**config.mk**
```make
export PLATFORM = asap7
export DESIGN_NAME = gtwizard_0_metaframe_scrambler
export DESIGN_NICKNAME = d
export VERILOG_FILES = /design/src/rtl/gtwizard_0_interlaken_pkg.sv /design/src/rtl/gtwizard_0_scrambler_lfsr64.sv /design/src/rtl/gtwizard_0_metaframe_scrambler.sv
export SDC_FILE = /design/constraint.sdc
export NUM_CORES = 1
export LEC_CHECK = 0
export BUFFER_PORTS_ARGS = -buffer_cell BUFx2_ASAP7_75t_R
export CAP_MARGIN = 20
export CELL_PAD_IN_SITES_DETAIL_PLACEMENT = 2
export CELL_PAD_IN_SITES_GLOBAL_PLACEMENT = 2
export CORE_UTILIZATION = 33
export CORNER = BC
export CTS_BUF_LIST = BUFx8_ASAP7_75t_R
export DETAILED_ROUTE_END_ITERATION = 16
export PLACE_DENSITY = 0.73
export SYNTH_ARGS = -nofsm -noshare
export SYNTH_HDL_FRONTEND = slang
export SYNTH_SLANG_ARGS = --single-unit
```
**constraint.sdc**
```tcl
# times in ps, capacitances in fF
create_clock -name USER_CLK -period 310 [get_ports USER_CLK]
set_input_delay 31 -clock USER_CLK [delete_from_list [all_inputs] [get_ports USER_CLK]]
set_output_delay 31 -clock USER_CLK [all_outputs]
set_load 1 [all_outputs]
```
**src/rtl/gtwizard_0_interlaken_pkg.sv**
```systemverilog
// rtl/gtwizard_0_interlaken_pkg.sv - shared Interlaken meta-frame constants
package gtwizard_0_interlaken_pkg;

    localparam logic [63:0] DEFAULT_SYNC_WORD = 64'h78f678f678f678f6;
    localparam logic [5:0]  STATE_BLOCK_TYPE  = 6'b001010;
    localparam logic [1:0]  CTRL_HEADER       = 2'b10;
    localparam logic [1:0]  DATA_HEADER       = 2'b01;

    // x^58 + x^39 + 1, expressed as state bit indices
    localparam int TAP_HI = 57;
    localparam int TAP_LO = 38;

    localparam int SLOT_SYNC  = 0;
    localparam int SLOT_STATE = 1;

endpackage

```
**src/rtl/gtwizard_0_scrambler_lfsr64.sv**
```systemverilog
// rtl/gtwizard_0_scrambler_lfsr64.sv - one 64-bit step of the x^58+x^39+1 scrambler
module gtwizard_0_scrambler_lfsr64
    import gtwizard_0_interlaken_pkg::*;
(
    input  logic [63:0] data,
    input  logic [57:0] state,
    output logic [63:0] scrambled,
    output logic [57:0] next_state
);

    logic [57:0] s;

    // Scrambled bits feed back into the state; the descrambler variant feeds back the input bit instead.
    always_comb begin
        s         = state;
        scrambled = '0;
        for (int i = 0; i < 64; i++) begin
            scrambled[i] = data[i] ^ s[TAP_HI] ^ s[TAP_LO];
            s            = {s[56:0], scrambled[i]};
        end
        next_state = s;
    end

endmodule

```
**src/rtl/gtwizard_0_metaframe_scrambler.sv**
```systemverilog
// rtl/gtwizard_0_metaframe_scrambler.sv - TX meta-frame framer and payload scrambler
module gtwizard_0_metaframe_scrambler
    import gtwizard_0_interlaken_pkg::*;
#(
    parameter int          TX_DATA_WIDTH  = 64,
    parameter logic [63:0] SYNC_WORD      = DEFAULT_SYNC_WORD,
    parameter int          META_FRAME_LEN = 16,
    parameter logic [57:0] SCRAMBLER_SEED = 58'h3FFFFFFFFFFFFFF,
    parameter logic [63:0] IDLE_WORD      = 64'h0000000000000000
)
(
    input  logic                     USER_CLK,
    input  logic                     SYSTEM_RESET_N,
    input  logic                     PASSTHROUGH,
    input  logic [TX_DATA_WIDTH-1:0] UNSCRAMBLED_DATA_IN,
    input  logic [1:0]               HEADER_IN,
    input  logic                     DATA_VALID_IN,
    output logic                     DATA_READY_OUT,
    output logic [TX_DATA_WIDTH-1:0] SCRAMBLED_DATA_OUT,
    output logic [1:0]               HEADER_OUT,
    output logic                     FRAME_START_OUT
);

    localparam int SLOT_W = $clog2(META_FRAME_LEN);

    logic [SLOT_W-1:0] slot;
    logic [57:0]       lfsr;
    logic [63:0]       payload_word;
    logic [63:0]       scrambled_word;
    logic [57:0]       lfsr_next;
    logic              slot_is_sync;
    logic              slot_is_state;
    logic              slot_is_last;

    assign payload_word  = DATA_VALID_IN ? UNSCRAMBLED_DATA_IN : IDLE_WORD;
    assign slot_is_sync  = (slot == SLOT_W'(SLOT_SYNC));
    assign slot_is_state = (slot == SLOT_W'(SLOT_STATE));
    assign slot_is_last  = (slot == SLOT_W'(META_FRAME_LEN - 1));

    assign DATA_READY_OUT = SYSTEM_RESET_N & (PASSTHROUGH | (slot > SLOT_W'(SLOT_STATE)));

    gtwizard_0_scrambler_lfsr64 u_scrambler (
        .data       (payload_word),
        .state      (lfsr),
        .scrambled  (scrambled_word),
        .next_state (lfsr_next)
    );

    // Sync and state slots leave the LFSR untouched so the state word matches the first payload word's seed.
    always_ff @(posedge USER_CLK or negedge SYSTEM_RESET_N) begin
        if (!SYSTEM_RESET_N) begin
            SCRAMBLED_DATA_OUT <= '0;
            HEADER_OUT         <= 2'b00;
            FRAME_START_OUT    <= 1'b0;
            slot               <= '0;
            lfsr               <= SCRAMBLER_SEED;
        end else if (PASSTHROUGH) begin
            SCRAMBLED_DATA_OUT <= UNSCRAMBLED_DATA_IN;
            HEADER_OUT         <= HEADER_IN;
            FRAME_START_OUT    <= 1'b0;
            slot               <= '0;
        end else begin
            FRAME_START_OUT <= slot_is_sync;
            slot            <= slot_is_last ? '0 : slot + 1'b1;
            if (slot_is_sync) begin
                SCRAMBLED_DATA_OUT <= SYNC_WORD;
                HEADER_OUT         <= CTRL_HEADER;
            end else if (slot_is_state) begin
                SCRAMBLED_DATA_OUT <= {STATE_BLOCK_TYPE, lfsr};
                HEADER_OUT         <= CTRL_HEADER;
            end else begin
                SCRAMBLED_DATA_OUT <= scrambled_word;
                HEADER_OUT         <= DATA_VALID_IN ? HEADER_IN : CTRL_HEADER;
                lfsr               <= lfsr_next;
            end
        end
    end

endmodule

```
# After elaboration in Yosys (flattened, before gate mapping)

Cells that the tools add are included.

Output and inout port bits: 68
Input port bits: 70
Memories kept: 0
Bits in registers: 129
Word-level logic and storage cells: 155
RAM bits: 0
Latch bits: 0
ROM bits: 0

Magnitude comparators: 1
Equal/unequal tests: 2
Mux-type cells: 11
Reduce and logical (&&, ||, !) cells: 2
Add/sub/neg operators: 1
Bitwise operators: 133
Divide/modulo/power cells: 0
Multipliers: 0
Shift-type cells: 0

Operator list:

| kind                                                           | number |
|---|---|
| two-way mux 64 bit                                             | 4 |
| bitwise XOR 1 bit                                              | 128 |
| two-way mux 2 bit                                              | 4 |
| two-way mux 4 bit                                              | 2 |
| adder 4 x 1 -> 4 bit (second input constant)                   | 1 |
| equality test 4 x 1 -> 1 bit (second input constant)           | 1 |
| equality test 4 bit (second input constant)                    | 1 |
| greater-than comparator 4 x 1 -> 1 bit (second input constant) | 1 |
| zero test 4 bit                                                | 1 |
| NOT 1 bit                                                      | 3 |
| AND reduction 3 bit                                            | 1 |
| AND 1 bit                                                      | 1 |
| two-way mux 1 bit                                              | 1 |
| OR 1 bit                                                       | 1 |

# Depth between registers and ports, before layout

Gate-level depths: netlist of run 1.

Depth in word-level cells: 8
Mapped depth: 7
Depth with buffers taken out: 4

# Cells and area by module

From an unflattened synthesis of run 1, not the netlist that was laid out.

Cells, all modules: 908
Area, all modules: 123.682 um^2

By module, submodules not included:

| module                         | area an instance (um^2) | cells each | times used | sequential area each (um^2) |
|---|---|---|---|---|
| gtwizard_0_metaframe_scrambler | 98.182                  | 722        | 1          | 48.901 |
| gtwizard_0_scrambler_lfsr64    | 25.500                  | 186        | 1          | 0.000 |

# Least setup slack after synthesis of run 1

No wires, ideal clock.

Kind: register -> register
Start: register slot[3]
End: register lfsr[13]
Period minus slack after synthesis: 177.9 ps
Arrival: 163.2 ps
Required time: 295.3 ps
Slack: 132.1 ps
Cell stages (with the launch flop): 6
Library setup time: 14.7 ps
Buffers on the path: 2
Cells stage by stage: DFFASRHQNx1 > NAND3x2 > BUFx3 > AND2x4 > BUFx2 > AO21x1

Longest elaborated chain between the ends: 3
Elaborated cells on any way between the ends: 5
Those cells by class: 1 x eq/ne; 2 x bitwise; 2 x reduce/logical

RTL lines:

| what                                                                   | line                                                                       | text |
|---|---|---|
| start: declaration                                                     | gtwizard_0_metaframe_scrambler.sv:26                                       | `logic [SLOT_W-1:0] slot;` |
| start signal: assignment                                               | gtwizard_0_metaframe_scrambler.sv:64                                       | `slot <= slot_is_last ? '0 : slot + 1'b1;` |
| equality test 4 x 1 -> 1 bit / zero test 4 bit (equally long branches) | gtwizard_0_metaframe_scrambler.sv:37, gtwizard_0_metaframe_scrambler.sv:36 |  |
| NOT 1 bit (no line)                                                    | n/a                                                                        |  |
| AND reduction 3 bit (no line) *                                        | n/a                                                                        |  |
| end signal: assignment                                                 | gtwizard_0_metaframe_scrambler.sv:74                                       | `lfsr <= lfsr_next;` |
| end: declaration                                                       | gtwizard_0_metaframe_scrambler.sv:27                                       | `logic [57:0] lfsr;` |

Mark *: on every way between the ends. The rest lies on a longest branch, timed or not.
A chain may end at the register's enable or synchronous reset.

# Worst setup path after layout of run 1

Start: register slot[1]
End: output DATA_READY_OUT

Longest elaborated chain between the ends: 3

RTL lines:

| what                                   | line                                 | text |
|---|---|---|
| greater-than comparator 4 x 1 -> 1 bit | gtwizard_0_metaframe_scrambler.sv:40 | `assign DATA_READY_OUT = SYSTEM_RESET_N & (PASSTHROUGH \| (slot > SLOT_W'(SLOT_STATE)));` |
| OR 1 bit                               | gtwizard_0_metaframe_scrambler.sv:40 |  |
| AND 1 bit                              | gtwizard_0_metaframe_scrambler.sv:40 |  |
| end: declaration                       | gtwizard_0_metaframe_scrambler.sv:18 | `output logic DATA_READY_OUT,` |

No other way between the ends.

==> impl_metrics.ini, run 1 <==
[yosys]
avgSynthCellArea_um2 = 0.143
synth_ff_type = DFFASRHQNx1
postSynthRegisterBits = 129
synth_compound_area_share_pct = 15.8
synth_simple_gate_area_share_pct = 16.5
yosys.area.top_type = DFFASRHQNx1
synth_warnings = 1
syn_inst = 842
syn-cell-area_um2 = 121
yosysSeqAreaShare_pct = 40.5
synthAdderAreaFrac_pct = 0
synth_comb_area_leader = XOR/XNOR gates
synthTopCellsByCount = 129 x DFFASRHQNx1, 111 x XNOR2x2, 110 x INVx1, 93 x AND2x2, 71 x AO21x1
synth_top_area_share_pct = 40.5
yosysMostFrequentCell = DFFASRHQNx1
synth.distinct_cells = 31
synthTopCellsByArea = DFFASRHQNx1 40%, XNOR2x2 15%, AND2x2 6.7%, AO21x1 5.1%, XOR2x2 5.0%
synthXorXnorAreaFrac_pct = 19.8
async_flop_share_pct = 100

[critical_path]
worst_ep_required_time_ps = 279
r2r_slack_ps = 72
r2r_cells = 5
cp_max_fo = 23
cp-endpoint = DATA_READY_OUT
r2r_start = slot[1]$_DFF_PN0_
worst_setup_path_end_kind = primary output
cp.arrival_ps = 253
cp-start-kind = flop
path_class = flop to primary output
critPathLaunch = slot[1]$_DFF_PN0_
r2r-end = lfsr[32]$_DFFE_PN1P_

[clocking]
cts_buffer_depth = 2
cts_root_buffer = BUFx8
numCtsBuffers = 17
path_clk_slew_ps = 13
h-tree-depth = 4
cts_setup_buffers = 0
cts_tree = done
clk_latency_ps = 50
cts_sinks = 129

[placement]
gp_congestion = 0.547
hpwl_mm = 2.46
pre_cts_ws_ps = 81.9
dpl_cell_area_um2 = 139
port_buffers = 137

[floorplanning]
die-area_um2 = 447
die_width_um = 21.1
fp-row-count = 70
core_area_um2 = 360
start_util_pct = 33.5
io_pins = 138
die_y_um = 21.1

[global_routing]
groute.usage.overall_pct = 9.09
grt_pass1_wl_mm = 4.99
grt-ovfl-total = 0
grt_start_max_net_pins = 35
first_global_vias = 8547

[routing]
wl_per_cell_um = 2.55
dr.pass1.iters = 4
vias = 8675
wl_mm = 3.29
final_antenna_net_count = 0
drt_iter0_markers = 201
avgViaCountPerCell = 6.72
drc = 0

[final_layout]
finalInstanceArea_um2 = 146
area_delta_synth_final_pct = 20.9
drive_above_1_share_pct = 48.4
final_nets = 1208
finish.utilization_pct = 40.5
diodes = 0

[timing]
setup_viol = 0
timing.setup.tns_ps = 0
fmax_mhz = 3520
setup_slack_ps = 25.9
max_slew_margin_pct = 67.7
tightestPinTransition_ps = 103
final-max-slew-violation-count = 0
fin_skew_ps = 3.48
fin_crit_sh_pct = 91.6
hold_viol_final = 0
min_period_ps = 284
rsz0062_at_grt = false

[min_path]
min_path_type = primary input to flop

[job]
drv_cap = 0

[pwr]
p_per_area_nw_per_um2 = 27000
leakage_nw = 82.3
ir_drop_mv = 5.90

[status]
status = completed
==> cells in the final DEF, fill, tap and decap left out, drive strengths merged, types with 3 or more instances in the layout <==
cell       Yosys  final
XNOR2        111    111
TIEHI          1    129
AOI21          3      3
OR3           33     33
DFFASRHQN    129    129
NAND2         53     53
XOR2          38     38
OA21          45     45
NOR2          13     13
OA211         35     35
BUF           50    220
AO21          73     73
OR4           11     11
AND2          94     94
AND3           7      7
AO221          4      4
NAND3          4      4
INV          110    121
AO32          20     20
==> final cells by class <==
class / count / area, µm²
sequential: 129 / 48.9
inverter: 110 / 4.81
timing repair buffer: 199 / 15.2
tap: 140 / 4.08
fill: 2237 / 214
tie: 129 / 5.64
clock buffer: 21 / 3.67
clock inverter: 11 / 0.758
multi-input combinational: 552 / 63.0
==> sequential cells by signal, summed over array words and instances (netlist names) <==
| register | flops |
|---|---|
| FRAME_START_OUT | 1 |
| slot | 4 |
| lfsr | 58 |
| HEADER_OUT | 2 |
| SCRAMBLED_DATA_OUT | 64 |
==> logic make-up after synthesis <==
kind of cell | Yosys count
compound gates | 184
xor+xnor | 149
buf+inv | 160
flops | 129
other cells | 1
simple gates | 219
==> routing by layer <==
metal	GRT usage (%)	routed length [µm]	vias to the layer above	part of all wire, %
M1	-	-	3180	-
M2	20.6	1350	5023	41
M3	19.0	1670	377	51
M4	2.00	169	95	5.1
M5	2.58	101	0	3.1
M6	0	0	0	0
M7	0	0	-	0
==> power breakdown <==
group | switching, mW | internal, mW
sequential | 0.225 | 0.890
combinational | 0.854 | 1.39
clock | 0.261 | 0.319
total | 1.34 | 2.60
==> worst max-delay path, cell delays in order, from the launching register on <==
cell and delay (ps):
DFFASRHQNx1 64, NAND3x2 48, BUFx3 34, OA21x2 26
BUFx2 13
==> repair_timing <==
item	CTS	global route
endpoints found under the hold margin	55	0
gates resized for setup	0	0
hold buffers	41	0
==> stage by stage <==
step / std cells / hold WS (ps) / power [mW]
floorplan: 970 / 5.21 / 3.02
global placement: 1218 / 43.4 / 3.36
detailed placement: 1218 / 43.6 / 3.37
CTS: 1291 / 0.0809 / 3.97
global route: 1291 / 0.169 / 4.08
finish: 1291 / 2.08 / 3.94
==> how the worst min path moves through the flow <==
| stage | cells after the start | from | to | slack, ps |
|---|---|---|---|---|
| finish | 2 | UNSCRAMBLED_DATA_IN[1] | SCRAMBLED_DATA_OUT[1]$_DFF_PN0_ | 2 |
| global placement | 3 | HEADER_IN[1] | HEADER_OUT[1]$_DFF_PN0_ | 43 |
| floorplan | 0 | SYSTEM_RESET_N | lfsr[0]$_DFFE_PN1P_ | 5 |
| global route | 2 | UNSCRAMBLED_DATA_IN[1] | SCRAMBLED_DATA_OUT[1]$_DFF_PN0_ | 0.2 |
| CTS | 2 | UNSCRAMBLED_DATA_IN[1] | SCRAMBLED_DATA_OUT[1]$_DFF_PN0_ | 0.08 |
| detailed placement | 3 | HEADER_IN[1] | HEADER_OUT[1]$_DFF_PN0_ | 44 |
Power figures use the tool's default switching activity.
==> run 2: changes to the inputs <==
--- a/config.mk
+++ b/config.mk
@@ -13,7 +13,7 @@
 export CORNER = BC
 export CTS_BUF_LIST = BUFx8_ASAP7_75t_R
 export DETAILED_ROUTE_END_ITERATION = 16
-export PLACE_DENSITY = 0.73
+export PLACE_DENSITY = 0.75
 export SYNTH_ARGS = -nofsm -noshare
 export SYNTH_HDL_FRONTEND = slang
 export SYNTH_SLANG_ARGS = --single-unit
==> constraint.sdc (replaced) <==
# times in ps, capacitances in fF
create_clock -name USER_CLK -period 260 [get_ports USER_CLK]
set_input_delay 26 -clock USER_CLK [delete_from_list [all_inputs] [get_ports USER_CLK]]
set_output_delay 26 -clock USER_CLK [all_outputs]
set_load 1 [all_outputs]
==> run 2 against run 1 <==
Effect of this change: core utilization is 0.50 points higher; flip-flop and latch count stayed put; power is 19% higher; largest power group unchanged; highest routed layer unchanged.
==> impl_metrics.ini, run 2 (synthesis results as in run 1) <==
[status]
status = completed

[global_routing]
grt-ovfl-total = 0
grt_start_max_net_pins = 56
grt_pass1_wl_mm = 5.09
groute.usage.overall_pct = 9.24
first_global_vias = 8783

[placement]
port_buffers = 137
hpwl_mm = 2.42
gp_congestion = 0.549

[floorplanning]
fp-row-count = 70
die-area_um2 = 447
core_area_um2 = 360
die_y_um = 21.1
start_util_pct = 33.5
io_pins = 138
die_width_um = 21.1

[critical_path]
r2r-end = SCRAMBLED_DATA_OUT[3]$_DFF_PN0_
cp_slowest_cell = DFFASRHQNx1
worst-path-buf-inv = 2
slowest_delay_ps = 64
crit_cells = 4
cp-endpoint = DATA_READY_OUT
worst_setup_path_end_kind = primary output
worst_ep_required_time_ps = 234
cp_max_fo = 14
cp.arrival_ps = 224
critPathLaunch = slot[1]$_DFF_PN0_
r2r_cells = 6
cp-start-kind = flop
r2r_slack_ps = 38
path_class = flop to primary output
cp_cell_sequence = NAND3x2, BUFx3, OA21x2, BUFx2
r2r_start = slot[2]$_DFF_PN0_
cpLargestDelayFamily = flip-flops

[routing]
avgViaCountPerCell = 6.65
final_antenna_net_count = 0
wl_per_cell_um = 2.56
drt_iter0_markers = 179
dr.pass1.iters = 4
drc = 0
wl_mm = 3.37
vias = 8737

[timing]
whs_ps = 2.73
hold_viol_final = 0
fmax_mhz = 4000
fin_skew_ps = 4.24
setup_viol = 0
min_period_ps = 250
tightestPinTransition_ps = 108
max_slew_margin_pct = 66.4
final-max-slew-violation-count = 0
fin_crit_sh_pct = 96.1
timing.setup.tns_ps = 0

[clocking]
cts_root_buffer = BUFx8
cts_sinks = 129
numCtsBuffers = 17
clk_latency_ps = 50
cts_tree = done
ctsResizeCount = 0
h-tree-depth = 4
path_clk_slew_ps = 13
cts_buffer_depth = 2

[pwr]
leakage_nw = 83.8
ir_drop_mv = 6.25
p_per_area_nw_per_um2 = 31700

[final_layout]
final_common_cell = BUFx2
final_cell_mix = 192 x BUFx2, 129 x DFFASRHQNx1, 129 x TIEHIx1
area_delta_synth_final_pct = 22.3
reg_top3 = SCRAMBLED_DATA_OUT x64, lfsr x58, slot x4
regMostFlops = SCRAMBLED_DATA_OUT
final_nets = 1231
finish.utilization_pct = 41.0
largest_register_ffs = 64
drive_above_1_share_pct = 48.9
diodes = 0

[min_path]
min_path_type = primary input to flop
min-delay-start = UNSCRAMBLED_DATA_IN[32]
hold_path_depth = 3

[job]
drv_cap = 0
-- run 2: worst min-delay path by stage --
stage	endpoint	slack, ps
floorplan	lfsr[0]$_DFFE_PN1P_	0.2
global placement	SCRAMBLED_DATA_OUT[58]$_DFF_PN0_	34
detailed placement	SCRAMBLED_DATA_OUT[58]$_DFF_PN0_	35
CTS	SCRAMBLED_DATA_OUT[25]$_DFF_PN0_	0.5
global route	SCRAMBLED_DATA_OUT[56]$_DFF_PN0_	0.2
finish	SCRAMBLED_DATA_OUT[32]$_DFF_PN0_	3
-- run 2: through the flow --
step                area [µm²]  instances  setup slack [ps]  power, mW
finish                     148       1314              10.2       4.68
global route               148       1314           -0.0452       4.84
CTS                        147       1307              1.86       4.70
detailed placement         139       1219              41.7       4.02
global placement           139       1219              43.0       4.00
floorplan                  126        970              82.1       3.60
-- run 2: timing repair --
item | in CTS | in global routing
hold endpoints to repair | 61 | 1
hold buffers | 55 | 1
setup endpoints to repair | 1 | 1
cloned | 1 | 0
pin swaps | 1 | 0
setup buffers | 0 | 6
-- run 2: metal layers --
metal | global-route usage, % | vias up | wire (µm)
M1 | - | 3228 | -
M7 | 0 | - | 0
M3 | 20.1 | 405 | 1750
M4 | 2.13 | 88 | 176
M2 | 20.1 | 5016 | 1340
M6 | 0 | 0 | 0
M5 | 2.37 | 0 | 95
-- run 2: final cells by class --
type / instances / area [µm²]
fillers: 2245 / 212
multi-input cells: 553 / 63.1
flip-flops and latches: 129 / 48.9
repair buffers: 221 / 17.1
tie cells: 129 / 5.64
inverters: 110 / 4.81
well taps: 140 / 4.08
clock buffers: 20 / 3.50
clock inverters: 12 / 0.642
-- run 2: where the power goes --
group	leakage, nW	switching (mW)	total, mW	internal (mW)
registers	15.2	0.269	1.33	1.06
clock network	3.37	0.297	0.656	0.359
logic	65.3	1.02	2.70	1.67
-- run 2: worst min-delay path, cell delays in order --
cell	delay [ps]
BUFx2	11
BUFx2	13
AO32x1	14
